[src/rtl/decode_stage_if.sv]
// Signal bundle between fetch/write-back (master side) and the RV32I decode stage (slave side).
interface decode_stage_if;
    logic        instr_valid;
    logic [31:0] instruction;
    logic [31:0] pc;
    logic        stall;
    logic        flush;
    logic        wb_write_en;
    logic [4:0]  wb_rd;
    logic [31:0] wb_data;

    logic        valid;
    logic [31:0] data1;
    logic [31:0] data2;
    logic [31:0] store_data;
    logic [31:0] imm;
    logic [31:0] pc_out;
    logic [4:0]  rs1;
    logic [4:0]  rs2;
    logic [4:0]  rd;
    logic [3:0]  alu_op;
    logic        reg_write;
    logic        mem_read;
    logic        mem_write;
    logic        is_branch;
    logic        illegal;

    modport master (
        output instr_valid, instruction, pc, stall, flush, wb_write_en, wb_rd, wb_data,
        input  valid, data1, data2, store_data, imm, pc_out, rs1, rs2, rd, alu_op,
               reg_write, mem_read, mem_write, is_branch, illegal
    );

    modport slave (
        input  instr_valid, instruction, pc, stall, flush, wb_write_en, wb_rd, wb_data,
        output valid, data1, data2, store_data, imm, pc_out, rs1, rs2, rd, alu_op,
               reg_write, mem_read, mem_write, is_branch, illegal
    );
endinterface

[src/rtl/decode_stage.sv]
// RV32I decode stage: 32x32 register file with write-back bypass, instruction decode,
// and a registered ID/EX stage with stall/flush.
module decode_stage #(
    parameter bit FORWARD_WB = 1'b1
) (
    input  logic          clk,
    input  logic          reset,
    decode_stage_if.slave bus
);
    localparam int DATA_W = 32;

    localparam logic [6:0] OP_REG    = 7'b0110011;
    localparam logic [6:0] OP_IMM    = 7'b0010011;
    localparam logic [6:0] OP_LOAD   = 7'b0000011;
    localparam logic [6:0] OP_STORE  = 7'b0100011;
    localparam logic [6:0] OP_BRANCH = 7'b1100011;
    localparam logic [6:0] OP_LUI    = 7'b0110111;

    typedef enum logic [3:0] {
        ALU_ADD  = 4'd0,
        ALU_SUB  = 4'd1,
        ALU_AND  = 4'd2,
        ALU_OR   = 4'd3,
        ALU_XOR  = 4'd4,
        ALU_SLT  = 4'd5,
        ALU_SLTU = 4'd6,
        ALU_SLL  = 4'd7,
        ALU_SRL  = 4'd8,
        ALU_SRA  = 4'd9
    } alu_op_e;

    typedef struct packed {
        logic [DATA_W-1:0] data1;
        logic [DATA_W-1:0] data2;
        logic [DATA_W-1:0] store_data;
        logic [DATA_W-1:0] imm;
        logic [DATA_W-1:0] pc;
        logic [4:0]        rs1;
        logic [4:0]        rs2;
        logic [4:0]        rd;
        alu_op_e           alu_op;
        logic              reg_write;
        logic              mem_read;
        logic              mem_write;
        logic              is_branch;
        logic              illegal;
    } idex_t;

    function automatic logic signed [DATA_W-1:0] imm_i(input logic [31:0] ins);
        return {{20{ins[31]}}, ins[31:20]};
    endfunction

    function automatic logic signed [DATA_W-1:0] imm_s(input logic [31:0] ins);
        return {{20{ins[31]}}, ins[31:25], ins[11:7]};
    endfunction

    function automatic logic signed [DATA_W-1:0] imm_b(input logic [31:0] ins);
        return {{19{ins[31]}}, ins[31], ins[7], ins[30:25], ins[11:8], 1'b0};
    endfunction

    function automatic logic signed [DATA_W-1:0] imm_u(input logic [31:0] ins);
        return {ins[31:12], 12'b0};
    endfunction

    // funct7[5] selects SUB only for register-register ops; ADDI has no subtract form.
    function automatic alu_op_e alu_from_funct(input logic [2:0] funct3, input logic alt,
                                               input logic is_reg);
        alu_op_e op;
        case (funct3)
            3'b000:  op = (alt && is_reg) ? ALU_SUB : ALU_ADD;
            3'b001:  op = ALU_SLL;
            3'b010:  op = ALU_SLT;
            3'b011:  op = ALU_SLTU;
            3'b100:  op = ALU_XOR;
            3'b101:  op = alt ? ALU_SRA : ALU_SRL;
            3'b110:  op = ALU_OR;
            default: op = ALU_AND;
        endcase
        return op;
    endfunction

    logic [DATA_W-1:0] regs [32];

    logic [6:0]        opcode_p0;
    logic [2:0]        funct3_p0;
    logic              alt_p0;
    logic [4:0]        rs1_p0;
    logic [4:0]        rs2_p0;
    logic [4:0]        rd_p0;
    logic [DATA_W-1:0] rs1_val_p0;
    logic [DATA_W-1:0] rs2_val_p0;
    logic              wb_hit_p0;
    logic              bubble_p0;
    idex_t             dec_p0;

    idex_t             idex_p1;
    logic              vld_p1;

    assign opcode_p0 = bus.instruction[6:0];
    assign funct3_p0 = bus.instruction[14:12];
    assign alt_p0    = bus.instruction[30];
    assign rs1_p0    = bus.instruction[19:15];
    assign rs2_p0    = bus.instruction[24:20];
    assign rd_p0     = bus.instruction[11:7];

    // x0 is never written, so its cleared entry keeps reading as zero.
    always_ff @(posedge clk or posedge reset) begin
        if (reset) begin
            for (int i = 0; i < 32; i++) begin
                regs[i] <= '0;
            end
        end else if (bus.wb_write_en && (bus.wb_rd != 5'd0)) begin
            regs[bus.wb_rd] <= bus.wb_data;
        end
    end

    assign wb_hit_p0 = FORWARD_WB && bus.wb_write_en && (bus.wb_rd != 5'd0);

    always_comb begin
        rs1_val_p0 = regs[rs1_p0];
        rs2_val_p0 = regs[rs2_p0];
        if (wb_hit_p0 && (bus.wb_rd == rs1_p0)) begin
            rs1_val_p0 = bus.wb_data;
        end
        if (wb_hit_p0 && (bus.wb_rd == rs2_p0)) begin
            rs2_val_p0 = bus.wb_data;
        end
    end

    // ---- p0: decode ----
    always_comb begin
        dec_p0            = '0;
        dec_p0.data1      = rs1_val_p0;
        dec_p0.data2      = rs2_val_p0;
        dec_p0.store_data = rs2_val_p0;
        dec_p0.pc         = bus.pc;
        dec_p0.rs1        = rs1_p0;
        dec_p0.rs2        = rs2_p0;
        dec_p0.rd         = rd_p0;
        dec_p0.alu_op     = ALU_ADD;
        case (opcode_p0)
            OP_REG: begin
                dec_p0.alu_op    = alu_from_funct(funct3_p0, alt_p0, 1'b1);
                dec_p0.reg_write = 1'b1;
            end
            OP_IMM: begin
                dec_p0.alu_op    = alu_from_funct(funct3_p0, alt_p0, 1'b0);
                dec_p0.imm       = imm_i(bus.instruction);
                dec_p0.data2     = imm_i(bus.instruction);
                dec_p0.reg_write = 1'b1;
            end
            OP_LOAD: begin
                dec_p0.imm       = imm_i(bus.instruction);
                dec_p0.data2     = imm_i(bus.instruction);
                dec_p0.mem_read  = 1'b1;
                dec_p0.reg_write = 1'b1;
            end
            OP_STORE: begin
                dec_p0.imm       = imm_s(bus.instruction);
                dec_p0.data2     = imm_s(bus.instruction);
                dec_p0.mem_write = 1'b1;
            end
            OP_BRANCH: begin
                dec_p0.alu_op    = ALU_SUB;
                dec_p0.imm       = imm_b(bus.instruction);
                dec_p0.is_branch = 1'b1;
            end
            OP_LUI: begin
                dec_p0.data1     = '0;
                dec_p0.imm       = imm_u(bus.instruction);
                dec_p0.data2     = imm_u(bus.instruction);
                dec_p0.reg_write = 1'b1;
            end
            default: begin
                dec_p0.illegal   = 1'b1;
            end
        endcase
    end

    // An empty fetch slot loads the same bubble as a flush; flush overrides stall.
    assign bubble_p0 = bus.flush || (!bus.stall && !bus.instr_valid);

    // ---- p1: ID/EX register ----
    always_ff @(posedge clk or posedge reset) begin
        if (reset) begin
            vld_p1  <= 1'b0;
            idex_p1 <= '0;
        end else if (bubble_p0) begin
            vld_p1  <= 1'b0;
            idex_p1 <= '0;
        end else if (!bus.stall) begin
            vld_p1  <= 1'b1;
            idex_p1 <= dec_p0;
        end
    end

    assign bus.valid      = vld_p1;
    assign bus.data1      = idex_p1.data1;
    assign bus.data2      = idex_p1.data2;
    assign bus.store_data = idex_p1.store_data;
    assign bus.imm        = idex_p1.imm;
    assign bus.pc_out     = idex_p1.pc;
    assign bus.rs1        = idex_p1.rs1;
    assign bus.rs2        = idex_p1.rs2;
    assign bus.rd         = idex_p1.rd;
    assign bus.alu_op     = idex_p1.alu_op;
    assign bus.reg_write  = idex_p1.reg_write;
    assign bus.mem_read   = idex_p1.mem_read;
    assign bus.mem_write  = idex_p1.mem_write;
    assign bus.is_branch  = idex_p1.is_branch;
    assign bus.illegal    = idex_p1.illegal;
endmodule

[src/flat_wrapper.sv]
// flat-port wrapper written by rule: the top's interface ports become plain ports
module decode_stage_flat 
#(
    parameter bit FORWARD_WB = 1'b1
)
  (clk, reset, bus_instr_valid, bus_instruction, bus_pc, bus_stall, bus_flush, bus_wb_write_en, bus_wb_rd, bus_wb_data, bus_valid, bus_data1, bus_data2, bus_store_data, bus_imm, bus_pc_out, bus_rs1, bus_rs2, bus_rd, bus_alu_op, bus_reg_write, bus_mem_read, bus_mem_write, bus_is_branch, bus_illegal);
  decode_stage_if bus_i ();
  input  logic clk;
  input  logic reset;
  input wire logic [$bits(bus_i.instr_valid)-1:0] bus_instr_valid;
  input wire logic [$bits(bus_i.instruction)-1:0] bus_instruction;
  input wire logic [$bits(bus_i.pc)-1:0] bus_pc;
  input wire logic [$bits(bus_i.stall)-1:0] bus_stall;
  input wire logic [$bits(bus_i.flush)-1:0] bus_flush;
  input wire logic [$bits(bus_i.wb_write_en)-1:0] bus_wb_write_en;
  input wire logic [$bits(bus_i.wb_rd)-1:0] bus_wb_rd;
  input wire logic [$bits(bus_i.wb_data)-1:0] bus_wb_data;
  output wire logic [$bits(bus_i.valid)-1:0] bus_valid;
  output wire logic [$bits(bus_i.data1)-1:0] bus_data1;
  output wire logic [$bits(bus_i.data2)-1:0] bus_data2;
  output wire logic [$bits(bus_i.store_data)-1:0] bus_store_data;
  output wire logic [$bits(bus_i.imm)-1:0] bus_imm;
  output wire logic [$bits(bus_i.pc_out)-1:0] bus_pc_out;
  output wire logic [$bits(bus_i.rs1)-1:0] bus_rs1;
  output wire logic [$bits(bus_i.rs2)-1:0] bus_rs2;
  output wire logic [$bits(bus_i.rd)-1:0] bus_rd;
  output wire logic [$bits(bus_i.alu_op)-1:0] bus_alu_op;
  output wire logic [$bits(bus_i.reg_write)-1:0] bus_reg_write;
  output wire logic [$bits(bus_i.mem_read)-1:0] bus_mem_read;
  output wire logic [$bits(bus_i.mem_write)-1:0] bus_mem_write;
  output wire logic [$bits(bus_i.is_branch)-1:0] bus_is_branch;
  output wire logic [$bits(bus_i.illegal)-1:0] bus_illegal;
  assign bus_i.instr_valid = bus_instr_valid;
  assign bus_i.instruction = bus_instruction;
  assign bus_i.pc = bus_pc;
  assign bus_i.stall = bus_stall;
  assign bus_i.flush = bus_flush;
  assign bus_i.wb_write_en = bus_wb_write_en;
  assign bus_i.wb_rd = bus_wb_rd;
  assign bus_i.wb_data = bus_wb_data;
  assign bus_valid = bus_i.valid;
  assign bus_data1 = bus_i.data1;
  assign bus_data2 = bus_i.data2;
  assign bus_store_data = bus_i.store_data;
  assign bus_imm = bus_i.imm;
  assign bus_pc_out = bus_i.pc_out;
  assign bus_rs1 = bus_i.rs1;
  assign bus_rs2 = bus_i.rs2;
  assign bus_rd = bus_i.rd;
  assign bus_alu_op = bus_i.alu_op;
  assign bus_reg_write = bus_i.reg_write;
  assign bus_mem_read = bus_i.mem_read;
  assign bus_mem_write = bus_i.mem_write;
  assign bus_is_branch = bus_i.is_branch;
  assign bus_illegal = bus_i.illegal;
  decode_stage #(.FORWARD_WB(FORWARD_WB)) u_core (.clk(clk), .reset(reset), .bus(bus_i));
endmodule
[config.mk]
export PLATFORM = ihp-sg13g2
export DESIGN_NAME = decode_stage_flat
export DESIGN_NICKNAME = d
export VERILOG_FILES = /design/src/rtl/decode_stage_if.sv /design/src/rtl/decode_stage.sv /design/src/flat_wrapper.sv
export SDC_FILE = /design/constraint.sdc
export NUM_CORES = 2
export LEC_CHECK = 0
export BUFFER_PORTS_ARGS = -buffer_cell sg13g2_buf_2
export CORE_UTILIZATION = 35
export CTS_CLUSTER_DIAMETER = 60
export DETAILED_ROUTE_END_ITERATION = 8
export GPL_TIMING_DRIVEN = 0
export SLEW_MARGIN = 20
export SYNTH_ARGS = -nofsm -noshare
export SYNTH_HDL_FRONTEND = slang
export SYNTH_SLANG_ARGS = --single-unit
[constraint.sdc]
create_clock -name clk -period 31.8 [get_ports clk]
set_clock_uncertainty 0.15 [all_clocks]
set_input_delay 3.18 -clock clk [delete_from_list [all_inputs] [get_ports clk]]
set_output_delay 3.18 -clock clk [all_outputs]
set_load 0.01 [all_outputs]
=== Yosys cells after proc, flatten, opt, wreduce, memory -nomap -nowiden ===
Index checks and enable logic that the tools add are counted.

* Add/sub/neg operators: 0
* Multiply operators: 0
* Div/mod/pow operators: 0
* Magnitude comparators: 4
* Equality and inequality tests: 15
* Shifts and indexed selects: 0
* Muxes and demuxes: 28
* Bitwise logic cells: 3
* Reduce and logical (&&, ||, !) cells: 13

{| class="wikitable"
|+ Operators by type and width
! operator !! number
|-
| 1024-bit bitwise mux || 1
|-
| 184-bit two-way mux || 2
|-
| 32-bit binary-select mux with 5-bit select || 2
|-
| 32-bit two-way mux || 8
|-
| 32-bit demux with 5-bit select || 1
|-
| 32-bit case mux with 4 select lines || 1
|-
| 32-bit case mux with 3 select lines || 1
|-
| 4-bit case mux with 7 select lines || 2
|-
| 7-bit by 6-bit equality test with 1-bit output (second input constant) || 3
|-
| 6-bit >= comparator (second input constant) || 3
|-
| 5-bit NOT with 6-bit output || 3
|-
| 4-bit case mux with 3 select lines || 1
|-
| 5-bit equality test || 2
|-
| 3-bit equality test (second input constant) || 3
|-
| 1-bit two-way mux || 9
|-
| 7-bit by 2-bit equality test with 1-bit output (second input constant) || 1
|-
| 7-bit by 5-bit equality test with 1-bit output (second input constant) || 1
|-
| 7-bit equality test (second input constant) || 1
|-
| 3-bit by 2-bit equality test with 1-bit output (second input constant) || 2
|-
| 6-bit by 1-bit < comparator with 1-bit output (second input constant) || 1
|-
| 6-bit OR reduction || 1
|-
| 1-bit logical AND || 5
|-
| 5-bit nonzero test || 1
|-
| 4-bit OR reduction || 1
|-
| 6 further kinds || 7
|}

* Register bits: 1209
* Latch bits: 0
* Bits in writable memories: 0
* Memory bits (read-only): 0
* Input bits: 107
* Word-level logic and storage cells: 110
* Memories kept: 0

=== Longest topological paths before layout ===
* Depth in word-level cells: 8
* Depth in mapped cells: 12
* Depth with buffers taken out: 6

=== Worst setup path after synthesis ===
Ideal clock, no wire load.

* Kind: input port to flip-flop
* Start point: input port bus_instruction[15]
* End point: register u_core.idex_p1 (netlist bit u_core.bus.data1[6])
* Setup time: 0.127 ns
* Arrival time: 4.172 ns
* Required time: 31.523 ns
* Slack: 27.351 ns
* Stages: 7
* Buffers on the path: 3
* Cell sequence: buf_4 > buf_4 > buf_2 > mux4_1 > mux4_1 > nand2_1 > nand3_1

* Cells in the longest elaborated chain, start to end: 8

{| class="wikitable"
|+ RTL lines
! what !! line !! RTL
|-
| from (decl) || flat_wrapper.sv:11 || <nowiki>input wire logic [$bits(bus_i.instruction)-1:0] bus_instruction;</nowiki>
|-
| 5-bit NOT with 6-bit output (implied by the code) || decode_stage.sv:120 || <nowiki>rs1_val_p0 = regs[rs1_p0];</nowiki>
|-
| 32-bit binary-select mux with 5-bit select || decode_stage.sv:120 ||
|-
| 32-bit two-way mux (implied by the code) (2 in a row) || decode_stage.sv:120 ||
|-
| 32-bit two-way mux (*) || decode_stage.sv:122 || <nowiki>if (wb_hit_p0 && (bus.wb_rd == rs1_p0)) begin</nowiki>
|-
| 32-bit two-way mux (*) || decode_stage.sv:141 || <nowiki>case (opcode_p0)</nowiki>
|-
| 184-bit two-way mux (*) || decode_stage.sv:191 || <nowiki>end else if (!bus.stall) begin</nowiki>
|-
| 184-bit two-way mux (*) || decode_stage.sv:188 || <nowiki>end else if (bubble_p0) begin</nowiki>
|-
| to (signal assigned) || decode_stage.sv:193 || <nowiki>idex_p1 <= dec_p0;</nowiki>
|-
| to (decl) || decode_stage.sv:96 || <nowiki>idex_t idex_p1;</nowiki>
|}

Every way passes the cells marked *; elsewhere a longest branch is shown, timed or not. The select of a mux whose other input is x is not followed.
A chain may end at the register's enable or synchronous reset.

=== Worst setup path after layout ===
* Start point: input port bus_instruction[21]
* End point: register u_core.idex_p1 (netlist bit u_core.bus.data2[18])

* Cells in the longest elaborated chain, start to end: 8

{| class="wikitable"
|+ RTL lines
! what !! line !! RTL
|-
| 5-bit NOT with 6-bit output (implied by the code) || decode_stage.sv:121 || <nowiki>rs2_val_p0 = regs[rs2_p0];</nowiki>
|-
| 32-bit binary-select mux with 5-bit select || decode_stage.sv:121 ||
|-
| 32-bit two-way mux (implied by the code) (2 in a row) || decode_stage.sv:121 ||
|-
| 32-bit two-way mux (*) || decode_stage.sv:125 || <nowiki>if (wb_hit_p0 && (bus.wb_rd == rs2_p0)) begin</nowiki>
|-
| 32-bit case mux with 3 select lines (*) || decode_stage.sv:141 ||
|-
| 184-bit two-way mux (*) || decode_stage.sv:191 ||
|-
| 184-bit two-way mux (*) || decode_stage.sv:188 ||
|}

Marked as above.

==> impl_metrics.toml <==
[floorplanning]
coreArea_sq_um = 327000
pin_count = 292
rows = 151
die_h_microns = 608
die_area_sq_um = 369000
die_w_microns = 608
initial_core_util_pct = 35.1
nWellTaps = 0

[critical_path]
path_max_fanout = 8
path_cells = "buf_2 > buf_8 > buf_1 > buf_8 > buf_1 > buf_8 > buf_1 > buf_8 > buf_1 > buf_4 > buf_1 > nand4_1 > a21oi_1 > a21oi_1 > o21ai_1"
worst-setup-path-type = "input port to flip-flop"
startpoint = "bus_instruction[21]"
critPathLaunchType = "input port"
critPathSlowestCell = "buf_1"
endpoint_kind = "flip-flop"
r2r-start = "u_core.regs[16]"
cpMostUsedCell = "buf_1"
worstPathArrival_ns = 7.47
critPathBufInv = 11
cp.required_ns = 31.94
cp_top_family = "buffers and inverters"
max_stage_delay_ns = 0.58
rrSetupSlack_ns = 29.90

[status]
failed_checks = "fanout limit"
status = "finished, violations left"

[power_and_ir_drop]
clock_power_share_pct = 32.6
comb_power_share_pct = 13.7
pwr-share-seq_pct = 53.7
p_int_uw = 3660
power.switching_uw = 951
power_leakage_uw = 13.3
ir_worst_vdd_mv = 0.721
switching_share_pct = 20.6
power-per-cell-area_nw_per_um2 = 35.2

[finish]
nNetsFinal = 5656
final_common_cell = "dfrbpq_1"
layout_common_cells = "dfrbpq_1, mux2_1, buf_1"
drive_gt1_share_pct = 15.4
syn2layout_area_growth_pct = 14.5
fillers = 18600

[clocking]
cts_tree = "done"
cts_resized = 0
cts.sinks = 1177
cts_buffer_depth = 4
worstSkewPairLatency_ns = 0.44
postCtsSetupRepairBufs = 0
clkTransAtPathRegs_ns = 0.02
htreeDepth = 5
cts_hold_buf = 0
root_buffer = "buf_16"
cts_made_buffers = 207

[route]
metal4WireLength_microns = 53500
routedWlPerCell_microns = 80.7
avgViaCountPerCell = 9.13
vias = 51000
dr_wl_metal3_microns = 208000
wirelength_metal2_microns = 178000
drt-total-wl_microns = 451000
dr.pass1.iters = 6
postRouteAntennaNets = 0
drc = 0
drt_iter0_drc = 7304

[logic_synthesis]
yosysSeqAreaShare_pct = 50.2
avgSynthCellArea_sq_um = 25.7
synth_top_area_share_pct = 50.2
synth_cells = 4474
ys_warn_count = 1
ys_ff_latch = 1177
yosysTopAreaCell = "dfrbpq_1"
synth_ff_type = "dfrbpq_1"
ys_top_cells_by_area = "dfrbpq_1, mux2_1, mux4_1"
mappedNetlistArea_sq_um = 115000
synthDistinctLibCells = 38
synthesis.nets = 4581

[timing]
tightest_slew_ns = 1.07
hold_viol = 0
relSlewSlack_pct = 57.2
setup_tns_ns = 0
fin_crit_sh_pct = 23.1
whs_ns = 0.133
rsz0062_at_grt = "false"
drv_fanout = 1
fin_crit_ns = 7.33
max_freq_mhz = 136
final-setup-viol-count = 0
finalMaxSlewViolations = 0

[run]
max_cap_violations = 0

[global_route]
grtUsageTotal_pct = 15.2
top_usage_layer = "Metal2"
grt_pass1_wl_microns = 572000
grtUsagemetal3_pct = 25.5
grt_max_degree = 17
gr-total-overflow = 0
grt.metal2_usage_pct = 31.2
grt_pass1_vias = 47300
antenna_found_initial = 8
grtUsagemetal4_pct = 3.55

[placement]
io_buffers = 237
dp_hpwl_microns = 356000
gp_congestion = 0.591

[min_path]
hold_path_class = "flip-flop to flip-flop"
hp-start = "u_core.bus.store_data[2]"
final cells by class:
type / count / area, sq um / share of cell area (%)
Antenna cell: 4 / 21.8 / 0.0166
Buffer: 548 / 7290 / 5.55
Clock buffer: 218 / 9710 / 7.39
Clock inverter: 29 / 210 / 0.160
Inverter: 109 / 595 / 0.453
Multi-Input combinational cell: 2640 / 49200 / 37.5
Sequential cell: 1177 / 57700 / 43.9
Timing Repair Buffer: 866 / 6720 / 5.11
layer usage:
metal,up-vias,part of all wire [%]
Metal2,25800,39
Metal3,4220,46
Metal4,515,12
Metal5,-,2.7
Metal1,20500,-
power by group through the flow:
stage	registers (uW)	logic, uW	clock network (uW)
final	2480	634	1510
after CTS	2470	614	1470
after global routing	2500	651	1520
after detailed placement	2490	610	0
after floorplan	2600	404	0
after global placement	2710	569	0
synthesized netlist by cell type, types with 3 or more instances:
| cell type | number |
|---|---|
| dfrbpq_1 | 1177 |
| mux2_1 | 1134 |
| mux4_1 | 493 |
| buf_1 | 174 |
| a22oi_1 | 173 |
| nand2_1 | 163 |
| o21ai_1 | 137 |
| buf_4 | 133 |
| buf_2 | 123 |
| buf_8 | 109 |
| inv_1 | 108 |
| nor2_1 | 83 |
| nand3_1 | 69 |
| a221oi_1 | 67 |
| a21oi_1 | 57 |
| nand2b_1 | 53 |
| nor2b_1 | 39 |
| and3_1 | 23 |
| or2_1 | 21 |
| and2_1 | 20 |
| nor3_1 | 20 |
| nand3b_1 | 17 |
| nand4_1 | 13 |
| or3_1 | 13 |
| buf_16 | 9 |
| xor2_1 | 9 |
| a21o_1 | 8 |
| nor4_1 | 5 |
| nor2_2 | 4 |
| nor3_2 | 4 |
| and4_1 | 3 |
| nor4_2 | 3 |
| or4_1 | 3 |
| xnor2_1 | 3 |
path summary, 6_finish.rpt:
kind / endpoint / depth (start not counted)
worst max-delay path: u_core.bus.data2[18] / 15
worst max register to register: u_core.bus.store_data[16] / 6
worst min-delay path: u_core.bus.store_data[2] / 2
max in group asynchronous: u_core.regs[244] / 9
worst min register to register: u_core.bus.store_data[2] / 2
min in group asynchronous: u_core.regs[917] / 4
kinds of logic (layout without fill, tap and decap cells):
logic type	after synthesis	in the layout	share of synthesized area [%]
AOI/OAI and AO/OA	443	443	4.12
xor gates and xnor gates	12	12	0.152
buffers and inverters	657	1770	6.87
DFF	1177	1177	50.2
muxes	1627	1627	34.3
other	0	4	0
and+or+nand+nor	558	558	4.32
flip-flops by register name, indices dropped and copies added, names as in the netlist:
name	cells
u_core.bus.alu_op	4
u_core.bus.data1	32
u_core.bus.data2	32
u_core.bus.illegal	1
u_core.bus.imm	32
u_core.bus.is_branch	1
u_core.bus.mem_read	1
u_core.bus.mem_write	1
u_core.bus.pc_out	32
u_core.bus.rd	5
u_core.bus.reg_write	1
u_core.bus.rs1	5
u_core.bus.rs2	5
u_core.bus.store_data	32
u_core.bus.valid	1
u_core.regs	992
through the flow:
step                instances  cell area, sq um  worst slack [ns]  utilization, %  total power, uW
floorplan                4474            115000              8.57               -             3010
global placement         4711            117000             0.221            35.8             3280
detailed placement       5340            121000             24.20            37.2             3100
CTS                      5587            131000             24.73            40.2             4560
global route             5589            131000             24.70            40.2             4670
finish                   5591            131000             24.47            40.2             4620
worst reg2reg max path: stages, from the launching register on:
cell and delay, ns:
dfrbpq_1 0.19, mux4_1 0.23, mux2_1 0.18, a22oi_1 0.12
nand3_1 0.57, a221oi_1 0.28, inv_1 0.06
Power figures use the tool's default switching activity.
